$ cat config.mk
export PLATFORM = asap7
export DESIGN_NAME = channel_noise_injector
export DESIGN_NICKNAME = d
export VERILOG_FILES = /design/src/rtl/channel_noise_injector_pkg.sv /design/src/rtl/channel_noise_injector_sync_fifo.sv /design/src/rtl/channel_noise_injector.sv
export SDC_FILE = /design/constraint.sdc
export NUM_CORES = 1
export LEC_CHECK = 0
export ABC_AREA = 0
export BUFFER_PORTS_ARGS = -buffer_cell BUFx2_ASAP7_75t_R
export CORE_ASPECT_RATIO = 1.2
export CORE_UTILIZATION = 50
export CORNER = TC
export CTS_BUF_LIST = BUFx4_ASAP7_75t_R
export DETAILED_ROUTE_END_ITERATION = 16
export PLACE_DENSITY = 0.71
export SETUP_SLACK_MARGIN = 20.0
export SYNTH_ARGS = -nofsm -noshare
export SYNTH_HDL_FRONTEND = slang
export SYNTH_SLANG_ARGS = --single-unit
$ cat constraint.sdc
# times in ps, capacitances in fF
create_clock -name clk -period 1095 [get_ports clk]
set_clock_uncertainty 15 [all_clocks]
set_input_delay 0 -clock clk [delete_from_list [all_inputs] [get_ports clk]]
set_output_delay 0 -clock clk [all_outputs]
set_load 1 [all_outputs]
$ cat src/rtl/channel_noise_injector_pkg.sv
// Shared widths and the clip-to-range adder used by the noise injector.
package noise_chan_pkg;

  localparam int DEF_SIG_W   = 8;
  localparam int DEF_NOISE_W = 8;
  localparam int CNT_W       = 16;

  typedef struct packed {
    logic signed [31:0] val;
    logic               sat;
  } sat_res_t;

  // Adds two sign-extended operands and clips the sum to a signed w-bit range.
  function automatic sat_res_t sat_add(input logic signed [31:0] sig,
                                       input logic signed [31:0] noise_scaled,
                                       input int                 w);
    logic signed [31:0] sum;
    logic signed [31:0] hi;
    logic signed [31:0] lo;
    sat_res_t           r;
    sum   = sig + noise_scaled;
    hi    = (32'sd1 <<< (w - 1)) - 32'sd1;
    lo    = -hi - 32'sd1;
    r.sat = 1'b1;
    if (sum > hi)      r.val = hi;
    else if (sum < lo) r.val = lo;
    else begin
      r.val = sum;
      r.sat = 1'b0;
    end
    return r;
  endfunction

endpackage

$ cat src/rtl/channel_noise_injector_sync_fifo.sv
// Shallow synchronous FIFO with wrap-bit pointers and a combinational head.
module sync_fifo #(
  parameter int W     = 8,
  parameter int DEPTH = 4
) (
  input  logic         clk,
  input  logic         rst,
  input  logic         push,
  input  logic         pop,
  input  logic [W-1:0] din,
  output logic [W-1:0] head,
  output logic         full,
  output logic         empty
);

  localparam int AW = $clog2(DEPTH);

  logic [W-1:0] mem [DEPTH];
  logic [AW:0]  wptr;
  logic [AW:0]  rptr;

  // Push into a full FIFO is only issued alongside a pop; the slot written is
  // the one being read this cycle, so the head still sees the old entry.
  always_ff @(posedge clk or posedge rst) begin
    if (rst) begin
      wptr <= '0;
      rptr <= '0;
      for (int i = 0; i < DEPTH; i++) mem[i] <= '0;
    end else begin
      if (push) begin
        mem[wptr[AW-1:0]] <= din;
        wptr              <= wptr + 1'b1;
      end
      if (pop) rptr <= rptr + 1'b1;
    end
  end

  assign head  = mem[rptr[AW-1:0]];
  assign empty = (wptr == rptr);
  assign full  = (wptr[AW] != rptr[AW]) && (wptr[AW-1:0] == rptr[AW-1:0]);

endmodule

$ cat src/rtl/channel_noise_injector.sv
// Pairs each Tx symbol with one noise sample, adds with saturation, and keeps stats.
module channel_noise_injector
  import noise_chan_pkg::*;
#(
  parameter int SIG_W       = DEF_SIG_W,
  parameter int NOISE_W     = DEF_NOISE_W,
  parameter int DEPTH       = 4,
  parameter int NOISE_SHIFT = 0
) (
  input  logic                      clk,
  input  logic                      rst,
  input  logic                      en,
  input  logic                      noise_bypass,
  input  logic signed [SIG_W-1:0]   sig_in,
  input  logic                      sig_in_valid,
  output logic                      sig_in_ready,
  input  logic signed [NOISE_W-1:0] noise_in,
  input  logic                      noise_in_valid,
  output logic signed [SIG_W-1:0]   rx_out,
  output logic                      rx_out_valid,
  output logic [CNT_W-1:0]          sat_count,
  output logic [CNT_W-1:0]          drop_count
);

  logic [SIG_W-1:0]   sig_head;
  logic [NOISE_W-1:0] noise_head;
  logic               sig_full, sig_empty, noise_full, noise_empty;
  logic               sig_push, noise_push, pop, drop;

  assign pop          = en && !sig_empty && !noise_empty;
  assign sig_in_ready = !sig_full;
  assign sig_push     = sig_in_valid && !sig_full;
  // Noise has no backpressure: a full FIFO still accepts if it pops this cycle.
  assign noise_push   = noise_in_valid && (!noise_full || pop);
  assign drop         = noise_in_valid && noise_full && !pop;

  sync_fifo #(.W(SIG_W), .DEPTH(DEPTH)) u_sig_fifo (
    .clk   (clk),
    .rst   (rst),
    .push  (sig_push),
    .pop   (pop),
    .din   (sig_in),
    .head  (sig_head),
    .full  (sig_full),
    .empty (sig_empty)
  );

  sync_fifo #(.W(NOISE_W), .DEPTH(DEPTH)) u_noise_fifo (
    .clk   (clk),
    .rst   (rst),
    .push  (noise_push),
    .pop   (pop),
    .din   (noise_in),
    .head  (noise_head),
    .full  (noise_full),
    .empty (noise_empty)
  );

  logic signed [NOISE_W-1:0] noise_shr;
  logic signed [31:0]        sig_ext;
  logic signed [31:0]        noise_ext;
  sat_res_t                  res;
  logic                      unused_hi;

  assign noise_shr = $signed(noise_head) >>> NOISE_SHIFT;
  assign sig_ext   = 32'($signed(sig_head));
  assign noise_ext = noise_bypass ? 32'sd0 : 32'(noise_shr);
  assign res       = sat_add(sig_ext, noise_ext, SIG_W);
  assign unused_hi = ^res.val[31:SIG_W];

  always_ff @(posedge clk or posedge rst) begin
    if (rst) begin
      rx_out       <= '0;
      rx_out_valid <= 1'b0;
      sat_count    <= '0;
      drop_count   <= '0;
    end else begin
      rx_out_valid <= pop;
      if (pop) rx_out <= res.val[SIG_W-1:0];
      if (pop && res.sat && (sat_count != '1)) sat_count <= sat_count + 1'b1;
      if (drop && (drop_count != '1))          drop_count <= drop_count + 1'b1;
    end
  end

endmodule

# ---- Word level (Yosys, flattened, before mapping)
# Index checks and enable logic that the tools add are counted.
dict set report classes {
  order_cmp 8
  n_eq_ne 8
  n_reduce_logical 19
  bitwise_logic 4
  addsub 7
  n_mux 17
}
# cell count
set op_table {}
lappend op_table {{bitwise mux 32 bit} 2}
lappend op_table {{2-to-1 mux 8 bit} 8}
lappend op_table {{adder 16 x 1 -> 16 bit, second input constant} 2}
lappend op_table {{adder 8 x 32 -> 32 bit} 1}
lappend op_table {{binary-select mux 8 bit (select 2 bit)} 2}
lappend op_table {{demux 8 bit (select 2 bit)} 2}
lappend op_table {{greater-than comparator 32 x 8 -> 1 bit, second input constant} 1}
lappend op_table {{less-than comparator 32 x 8 -> 1 bit, second input constant} 1}
lappend op_table {{2-to-1 mux 32 bit} 1}
lappend op_table {{!= test 16 bit, second input constant} 2}
lappend op_table {{logical AND 1 bit} 13}
lappend op_table {{adder 3 x 1 -> 3 bit, second input constant} 4}
lappend op_table {{greater-or-equal comparator 3 bit, second input constant} 4}
lappend op_table {{NOT 2 -> 3 bit} 4}
lappend op_table {{equality test 3 bit} 2}
lappend op_table {{less-than comparator 3 x 1 -> 1 bit, second input constant} 2}
lappend op_table {{zero test 1 bit} 5}
lappend op_table {{equality test 2 bit} 2}
lappend op_table {{2-to-1 mux 1 bit} 2}
lappend op_table {{!= test 1 bit} 2}
lappend op_table {{logical OR 1 bit} 1}
dict set report totals {
  elab_cells 79
  ff_bits 117
  output_inout_bits 42
}

# ---- Logic depth before layout (Yosys ltp)
# Gate-level depths: netlist of the first run.
dict set report logic_depth {
  word_depth 11
  ltp_mapped 15
  mapped_depth_nobuf 13
}

# ---- By module
# A second synthesis of the first run with hierarchy kept.
dict set report hier_totals {
  hier_cells 676
  hier_area_um2 98.036
}
# mod area_per_inst_um2 instances seq_area_each_um2 cells_each
set modules_own_cells {}
lappend modules_own_cells {sync_fifo 30.662 2 14.405 207}
lappend modules_own_cells {channel_noise_injector 36.712 1 15.542 262}

# ---- Least setup slack after synthesis of the first run
# OpenSTA, ideal clock, no wires.
dict set report synth_timing {
  path_kind {reg-to-reg}
  from {register u_sig_fifo.rptr[1]}
  to {register sat_count[14]}
  t_arrival_ps 589.4
  path_buffers 1
  setup_ps 18.8
  setup_slack_ps 471.7
  path_stages_with_launch 15
  cell_sequence {DFFASRHQNx1 BUFx2 INVx1 AO211x2 AOI211x1 OA211x2 AO221x1 AO21x1 AOI22x1 FAx1 XOR2x2 OR3x1 OR4x1 OR4x1 XNOR2x2}
}
dict set report synth_via {
  elab_chain_cells 10
  elab_cells_between_ends 15
}
# item line
set synth_rtl {}
lappend synth_rtl {{start, declared} channel_noise_injector_sync_fifo.sv:20} ;# logic [AW:0] rptr;
lappend synth_rtl {{start signal, assigned} channel_noise_injector_sync_fifo.sv:34} ;# if (pop) rptr <= rptr + 1'b1;
lappend synth_rtl {{NOT 2 -> 3 bit (not written as such)} channel_noise_injector_sync_fifo.sv:38} ;# assign head = mem[rptr[AW-1:0]];
lappend synth_rtl {{binary-select mux 8 bit (select 2 bit)} channel_noise_injector_sync_fifo.sv:38}
lappend synth_rtl {{2-to-1 mux 8 bit (not written as such) (2 in a row)} channel_noise_injector_sync_fifo.sv:38}
lappend synth_rtl {{adder 8 x 32 -> 32 bit} channel_noise_injector_pkg.sv:21} ;# sum = sig + noise_scaled;
lappend synth_rtl {{less-than comparator 32 x 8 -> 1 bit} channel_noise_injector_pkg.sv:26} ;# else if (sum < lo) r.val = lo;
lappend synth_rtl {{2-to-1 mux 1 bit} channel_noise_injector_pkg.sv:26}
lappend synth_rtl {{2-to-1 mux 1 bit} channel_noise_injector_pkg.sv:25} ;# if (sum > hi) r.val = hi;
lappend synth_rtl {{logical AND 1 bit * (2 in a row)} channel_noise_injector.sv:80} ;# if (pop && res.sat && (sat_count != '1)) sat_count <= sat_count + 1'b1;
lappend synth_rtl {{end signal, assigned} channel_noise_injector.sv:80}
lappend synth_rtl {{end, declared} channel_noise_injector.sv:21} ;# output logic [CNT_W-1:0] sat_count,
# Every way passes the cells marked *; elsewhere a longest branch is shown, timed or not. The select of a mux whose other input is x is not followed.
# A chain may end at the register's enable or synchronous reset.

# ---- Worst setup path in the final report of the first run
# Same ends and word-level chain as after synthesis.

==> qor.csv, run 1 <==
metric;value;unit
post-place-ws;337;ps
synth_cell_types;37;
avgViaCountPerCell;6.48;
startpoint;u_sig_fifo.rptr[1];
ys_ff_latch;117;
vias;6690;
cts-root-buf;BUFx4;
synth_async_sr_flop_share;1.00;
final_cell_mix;161 x BUFx2, 117 x DFFASRHQNx1, 117 x TIEHIx1;
syn_area;96.5;µm²
clkLatencyLatePin;75;ps
drv_slew;0;
synth-main-ff-cell;DFFASRHQNx1;
rsz0062_at_grt;no;
area.growth.synth_to_final;21.7;%
drc;0;
hp-start;noise_in_valid;
layout-drive-gt1-share;0.440;
tightest_slew;231;ps
dieArea;253;µm²
grt_pass1_vias;6569;
cts_tree;done;
finalHoldViolCount;0;
crit_path_cell_trace;INVx1 -> AO211x2 -> AOI211x1 -> OA211x2 -> AO221x1 -> AO21x1 -> AOI22x1 -> FAx1 -> XOR2x2 -> OR3x1 -> OR4x1 -> OR4x1 -> XNOR2x2;
die_w;14.7;µm
initial_core_util;0.505;
clk_pin_slew;23;ps
maxCapViolations;0;
dpl_cell_area;107;µm²
final_cell_area;117;µm²
cts_sinks;117;
period_needed;767;ps
critical_path_required;1135;ps
chipHeight;17.2;µm
ys_warn_count;1;
final_nets;931;
drt_wl_total;1860;µm
io_buffer_count;63;
worst_setup_path_end_kind;flop;
peakVddDrop;1.73;mV
outcome;finished clean;
path_class;flop to flop;
crit_top_cell;OR4x1;
setup_violations;0;
final.setup.worst_slack;328;ps
leakagePower;0.0789;µW
numCtsBuffers;17;
fmax;1300;MHz
cp_slowest_cell;DFFASRHQNx1;
ys_seq_area_frac;0.460;
crit_fanout;29;
finalCritPeriodShare;0.701;
crit_arrival;808;ps
place_congestion;0.561;
rows;56;
crit_path_max_incr_delay;142;ps
power.density;6950;mW/mm²
hold_class;input pin to flop;
cts_buffer_depth;2;
r2r_start;u_sig_fifo.rptr[1];
slew_headroom;0.279;
design.core.area;191;µm²
postCtsSetupBuffers;0;
cts_resized;0;
firstDrtPassIters;4;
wl_per_cell;1.80;µm
avgSynthCellArea;0.151;µm²
grt_usage;0.0932;
grt_pass1_wl;3070;µm
grt-ovfl-total;0;
postSynthCellCount;638;
layout_commonest_cell;BUFx2;
setup_tns;0;ps
ios;64;
htree_levels;4;
hpwl;1320;µm
grt_max_degree;75;
drtAntennaViolNets;0;
n_antenna_cell;0;
drt-initial-drc-count;151;
startpoint_type;flop;
## worst max-delay path: cells and delay by family (launching register included)
kind / cells / cell delay (ps)
xor+xnor: 2 / 69
fa+ha+maj: 1 / 67
simple gates: 3 / 151
flops: 1 / 142
buf+inv: 1 / 97
compound gates: 6 / 204
## path summary, 6_finish.rpt
check                                        to  slack [ps]  cells past startpoint
max                               sat_count[14]         328                     13
min                              drop_count[15]           3                      7
max reg2reg                       sat_count[14]         328                     13
min reg2reg                u_noise_fifo.mem[28]          45                      1
max in group asynchronous             rx_out[7]         995                      5
min in group asynchronous         drop_count[0]           4                      5
## cell families (layout without fill, tap and decap cells)
family | count (synthesis) | count (layout) | share of synthesized area
compound gates | 187 | 187 | 0.230
fa+ha+maj | 3 | 3 | 0.00559
simple gates | 172 | 172 | 0.162
buf+inv | 108 | 274 | 0.0582
flops | 117 | 117 | 0.460
other cells | 1 | 117 | 0.000453
xor+xnor | 50 | 50 | 0.0838
## through the flow
| step | total power (µW) | instances | hold WS (ps) | utilization |
|---|---|---|---|---|
| after floorplan | 667 | 754 | -9.13 | - |
| after global placement | 711 | 902 | 15.8 | 0.562 |
| after detailed placement | 717 | 902 | 15.9 | 0.562 |
| after CTS | 816 | 1029 | 0.133 | 0.614 |
| after global routing | 847 | 1032 | 0.0300 | 0.615 |
| final | 816 | 1032 | 3.10 | 0.615 |
## metal layers
layer  vias to the layer above  wire length (µm)  track usage
M1                        2552                 -            -
M2                        3755               646        0.193
M3                         345              1020        0.206
M4                          38               144       0.0285
M5                           0                46       0.0254
M6                           0                 0            0
M7                           -                 0            0
## synthesized netlist by cell type (all sizes together) (7+ instances only)
master,count,share of area
AOI21,8,0.0097
NOR2,13,0.012
DFFASRHQN,117,0.46
OA211,28,0.034
OR2,10,0.0091
AO211,10,0.024
AO21,30,0.027
OA22,7,0.011
AND2,27,0.024
NAND2,78,0.071
INV,80,0.036
OR4,12,0.013
BUF,28,0.022
XNOR2,45,0.076
OA21,73,0.077
OAI21,11,0.013
OR3,19,0.018
## cell type report
class | instances | area [µm²]
clock buffers | 17 | 1.74
fillers | 986 | 73.6
well taps | 112 | 3.27
multi-input cells | 412 | 46.5
repair buffers | 162 | 11.8
inverters | 80 | 3.53
flip-flops and latches | 117 | 44.4
tie cells | 117 | 5.12
clock inverters | 15 | 1.12
## power breakdown
part           total (µW)  internal [µW]  switching, µW
registers             253            200           52.0
logic                 480            266            214
clock network        83.6           32.9           50.7
total                 816            499            317
## state kept, by name, summed over array words and instances (netlist names)
register	count
u_sig_fifo.mem	32
rx_out	8
u_sig_fifo.wptr	3
sat_count	16
rx_out_valid	1
u_noise_fifo.wptr	3
u_sig_fifo.rptr	3
drop_count	16
u_noise_fifo.mem	32
u_noise_fifo.rptr	3
## what timing repair did
item                                    4_1_cts  5_1_grt
hold buffers                                 95        3
endpoints found under the setup margin        0        0
endpoints found under the hold margin       125        6
(Power assumes the default switching activity.)
==> run 2, diff against run 1 <==
Settings changed: ABC_AREA 0 to 1, PLACE_DENSITY 0.71 to 0.7.
Clock period 1095 ps to 750 ps, I/O delays scaled along.
==> run 2 against run 1 <==
Net effect:
- total power is 40% higher
- sequential power is 43% higher
- global-route usage shrank 0.69 points
- critical path type unchanged
- synthesized area up 3.5%
- via count shrank 3.8%
- fmax grew 26%
- largest power group unchanged
- flip-flop and latch count stayed put
- core utilization down 0.63 points
- non-clock buffer count grew 16
- worst hold slack better by 2.2 ps
- clock power increased by 51%
==> qor.csv, run 2 <==
metric;value;unit
hold_class;input pin to flop;
vias;6433;
finalCritPeriodShare;0.814;
synth_cell_types;37;
fmax;1640;MHz
p_int;645;µW
r2r_start;u_sig_fifo.rptr[0];
p_clk_frac;0.110;
rows;57;
yosys-top-cells-area;DFFASRHQNx1 44%, OAI21x1 8.8%, NOR2x1 7.5%;
cts_buffer_depth;2;
reg2reg_slack;139;ps
swShare;0.436;
crit_path_cell_trace;BUFx3 -> INVx2 -> NOR2x1 -> OAI22x1 -> XNOR2x2 -> AOI21x1 -> INVx1 -> AOI21x1 -> AND2x2 -> FAx1 -> XNOR2x2 -> OAI21x1 -> NOR2x2 -> AND3x1 -> NAND2x1 -> XOR2x2;
drt_wl_total;1750;µm
place_congestion;0.551;
min_to;u_noise_fifo.mem[1];
syn_area;99.9;µm²
startpoint;u_sig_fifo.rptr[0];
avgSynthCellArea;0.152;µm²
synthTopCellsByCount;117 x DFFASRHQNx1, 86 x NOR2x1, 75 x NAND2x1, 75 x OAI21x1, 62 x INVx1;
firstDrtPassIters;3;
cts_sinks;117;
die_w;14.9;µm
synth_area_leader_cell;DFFASRHQNx1;
outcome;finished clean;
slew_headroom;0.295;
rr_worst_depth;16;
worst_setup_path_end_kind;flop;
chipHeight;17.5;µm
cp_slowest_cell;FAx1;
synth_top_area_frac;0.444;
tightest_slew;226;ps
period_needed;611;ps
clk_pin_slew;22;ps
cts-root-buf;BUFx4;
ys_ff_latch;117;
hpwl;1260;µm
synth.most_common_cell;DFFASRHQNx1;
design.core.area;198;µm²
drt-initial-drc-count;97;
wl_per_cell;1.63;µm
postSynthCellCount;656;
final_nets;967;
cp_top_family;simple AND/OR/NAND/NOR gates;
ys_seq_area_frac;0.444;
postCtsSetupBuffers;0;
grt_max_degree;75;
setup_tns;0;ps
combPwrFrac;0.573;
clkLatencyLatePin;76;ps
critPathBufInv;3;
cts_tree;done;
rsz0062_at_grt;no;
drc;0;
holdWs;5.31;ps
layout_commonest_cell;BUFx2;
path_class;flop to flop;
worst_hold_path.num_cells;7;
r2r-end;sat_count[14];
synth_async_sr_flop_share;1.00;
drv_slew;0;
dieArea;260;µm²
ys_warn_count;1;
initial_core_util;0.505;
layout-drive-gt1-share;0.334;
peakVddDrop;2.70;mV
htree_levels;4;
grt_pass1_wl;2950;µm
crit_fanout;22;
p_switching;500;µW
numCtsBuffers;17;
io_buffer_count;63;
ios;64;
finalHoldViolCount;0;
final_cell_mix;172 x BUFx2, 117 x DFFASRHQNx1, 117 x TIEHIx1;
startpoint_type;flop;
grt_pass1_vias;6385;
seqPwrFrac;0.317;
n_antenna_cell;0;
leakagePower;0.0811;µW
crit_path_max_incr_delay;66;ps
maxCapViolations;0;
grt-ovfl-total;0;
synth-main-ff-cell;DFFASRHQNx1;
avgViaCountPerCell;6.01;
drtAntennaViolNets;0;
grt_usage;0.0863;
hp-start;noise_in[1];
area.growth.synth_to_final;20.5;%
setup_violations;0;
crit_arrival;651;ps
power.density;9510;mW/mm²
critical_path_required;790;ps
top_regs;u_noise_fifo.mem (32), u_sig_fifo.mem (32);
-- run 2: worst max path at each step --
stage                          to  slack [ps]  cells after the start
finish              sat_count[14]         139                     16
global route        sat_count[14]         111                     16
CTS                 sat_count[14]         140                     16
detailed placement  sat_count[14]         148                     16
global placement    sat_count[14]         157                     16
floorplan           sat_count[14]         200                     16
-- run 2: final cells by class --
type,instances,area [µm²]
Tap cell,114,3.32
Timing Repair Buffer,178,13.1
Tie cell,117,5.12
Clock inverter,11,0.787
Inverter,68,3.15
Sequential cell,117,44.4
Clock buffer,21,2.14
Multi-Input combinational cell,444,48.4
Fill cell,1032,77.4
-- run 2: worst min-delay path: stages --
cell     delay [ps]
BUFx2            15
BUFx2            17
BUFx2            17
BUFx2            17
BUFx2            22
NAND2x1          14
OAI21x1           8
-- run 2: cell families after synthesis --
logic type / count (synthesis) / share of synthesized area
and+or+nand+nor: 233 / 0.227
adders and majority gates: 3 / 0.00540
DFF: 117 / 0.444
xor gates and xnor gates: 51 / 0.0823
buffers and inverters: 94 / 0.0705
other: 1 / 0.000438
AOI/OAI and AO/OA: 157 / 0.171
-- run 2: timing repair --
item                                   in CTS  in global routing
resized for setup                           0                  0
endpoints found under the hold margin     120                 19
hold buffers                              101                  8
-- run 2: routing by layer --
layer  wire length, µm  vias to the layer above  part of all wire  track usage
M1                   -                     2526                 -            -
M2                 618                     3618              0.35        0.175
M3                 992                      243              0.57        0.194
M4                  96                       46             0.055       0.0256
M5                  40                        0             0.023       0.0238
M6                   0                        0                 0            0
M7                   0                        -                 0            0
-- run 2: power by group through the flow --
stage,clock [µW],combinational (µW),sequential (µW)
finish,126,656,363
global route,133,691,369
CTS,127,659,364
detailed placement,0,631,369
global placement,0,621,367
floorplan,0,596,357
-- run 2: stage by stage --
stage / cell area (µm²) / worst slack, ps / cells / total power (µW) / utilization
after detailed placement: 109 / 148 / 929 / 1000 / 0.554
after global routing: 120 / 111 / 1070 / 1190 / 0.609
after floorplan: 105 / 200 / 772 / 953 / -
after global placement: 109 / 157 / 929 / 988 / 0.554
final: 120 / 139 / 1070 / 1150 / 0.609
after CTS: 120 / 140 / 1062 / 1150 / 0.606
==> run 3, diff against run 2 <==
Settings changed: PLACE_DENSITY 0.7 to 0.73.
Clock period 750 ps to 540 ps, I/O delays scaled along.
==> run 3 against run 2 <==
Net effect:
- register-to-register slack worse by 120 ps
- fmax is 17% higher
- first-iteration DRC count shrank 19%
- clock-buffer cell count up 2
- critical endpoint is now sat_count[10]
- non-clock buffer count is 28 higher
- routed wire length is 0.63% higher
- worst hold slack better by 1.1 ps
- flip-flop and latch count unchanged
- sequential power is 39% higher
- clock power up 35%
- highest routed layer unchanged
- critical path depth grew 1
==> qor.csv, run 3 (synthesis gave the netlist of run 2 again) <==
metric;value;unit
routed-wl-m4;113;µm
p_clk_frac;0.098;
initial_core_util;0.505;
power;1720;µW
cts_tree;done;
worst_setup_path_end_kind;flop;
critical_path_required;580;ps
grt_pass1_vias;6522;
dpl_cell_area;112;µm²
hpwl;1270;µm
crit_path_max_incr_delay;74;ps
outcome;finished clean;
seqPwrFrac;0.292;
hold_class;input pin to flop;
final_cell_mix;166 x BUFx2, 117 x DFFASRHQNx1, 117 x TIEHIx1;
place_congestion;0.564;
layout_commonest_cell;BUFx2;
grt_pass1_wl;2960;µm
setup_tns;0;ps
r2r-end;sat_count[10];
path_depth;17;
startpoint_type;flop;
drv_slew;0;
cp_slowest_cell;DFFASRHQNx1;
fmax;1920;MHz
period_needed;521;ps
htree_levels;4;
crit_top_cell;AOI21x1;
area.growth.synth_to_final;24.5;%
leakagePower;0.0872;µW
power.density;13900;mW/mm²
grt_max_degree;64;
avgViaCountPerCell;5.94;
rr_worst_depth;17;
design.core.area;198;µm²
cts-root-buf;BUFx4;
finalCritPeriodShare;0.965;
dieArea;260;µm²
die_w;14.9;µm
p_int;1000;µW
setup_violations;0;
drtAntennaViolNets;0;
rsz0062_at_grt;yes;
layout-drive-gt1-share;0.363;
grt-ovfl-total;0;
numCtsBuffers;17;
peakVddDrop;5.25;mV
r2r_start;u_noise_fifo.rptr[0];
grt_usage;0.0869;
final_nets;997;
route.m3.wl;988;µm
crit_path_end;sat_count[10];
crit_fanout;15;
final_cell_area;124;µm²
cts_buffer_depth;2;
maxCapViolations;0;
reg2reg_slack;19;ps
drt_wl_total;1760;µm
crit_path_cell_trace;BUFx6f -> NOR2x1 -> OAI21x1 -> AOI21x1 -> XNOR2x2 -> AOI21x1 -> INVx1 -> AOI21x1 -> AND2x4 -> FAx1 -> BUFx3 -> XNOR2x2 -> OAI21x1 -> OR3x1 -> NOR2x1 -> BUFx3 -> XOR2x2;
n_antenna_cell;0;
wl_per_cell;1.60;µm
p_switching;722;µW
swShare;0.419;
drc;0;
tightest_slew;262;ps
rows;57;
drt-initial-drc-count;79;
clkLatencyLatePin;72;ps
wl_m2;611;µm
critPathBufInv;4;
cp_top_family;XOR/XNOR gates;
finalHoldViolCount;0;
io_buffer_count;63;
firstDrtPassIters;4;
vias;6526;
combPwrFrac;0.609;
ios;64;
clk_pin_slew;21;ps
cts_sinks;117;
top_regs;u_noise_fifo.mem (32), u_sig_fifo.mem (32);
path_class;flop to flop;
startpoint;u_noise_fifo.rptr[0];
chipHeight;17.5;µm
slew_headroom;0.181;
crit_arrival;561;ps
-- run 3: what timing repair did --
item,CTS,global route
gates cloned,2,0
setup endpoints to repair,11,16
setup buffers,7,3
hold buffers,101,2
resized for setup,6,10
hold endpoints to repair,131,6
pin swaps,5,8
-- run 3: tightest hold or removal path, cell delays in order --
cell    delay [ps]
BUFx2           15
BUFx2           17
BUFx2           17
BUFx2           17
BUFx2           21
AO21x1          22
-- run 3: power by group through the flow --
stage               clock network, µW  registers (µW)  logic (µW)
global placement                    0             508         941
finish                            170             504        1050
floorplan                           0             496         834
detailed placement                  0             511         957
CTS                               173             503        1030
global route                      180             511        1100
-- run 3: layer usage --
metal,track usage,vias to the layer above,share of wire
M6,0,0,0
M3,0.196,263,0.56
M5,0.0274,0,0.026
M4,0.0244,42,0.064
M1,-,2585,-
M2,0.174,3636,0.35
M7,0,-,0
-- run 3: stage by stage --
stage                     utilization  hold WS [ps]  worst slack (ps)  std cells
final                           0.628          6.41              18.8       1099
after global routing            0.628         0.180              1.41       1099
after CTS                       0.624         0.838              19.1       1094
after detailed placement        0.568          15.2              3.94        953
after global placement          0.568          14.6              13.9        953
after floorplan                     -         -10.8              5.48        772
-- run 3: area by class of cell --
cell class | count | area (µm²)
Fill cell | 1028 | 73.5
Multi-Input combinational cell | 444 | 49.2
Sequential cell | 117 | 44.4
Timing Repair Buffer | 206 | 16.1
Tie cell | 117 | 5.12
Tap cell | 114 | 3.32
Inverter | 68 | 3.21
Clock buffer | 23 | 2.35
Clock inverter | 8 | 0.496
Timing Repair inverter | 2 | 0.160
-- run 3: worst min-delay path by stage --
stage	from	to	slack (ps)	depth (start not counted)
CTS	sig_in[0]	u_sig_fifo.mem[0]	0.8	6
floorplan	noise_in[0]	u_noise_fifo.mem[0]	-11	2
finish	sig_in[2]	u_sig_fifo.mem[18]	6	6
global placement	sig_in[3]	u_sig_fifo.mem[11]	15	2
detailed placement	sig_in[3]	u_sig_fifo.mem[11]	15	2
global route	sig_in[2]	u_sig_fifo.mem[18]	0.2	6
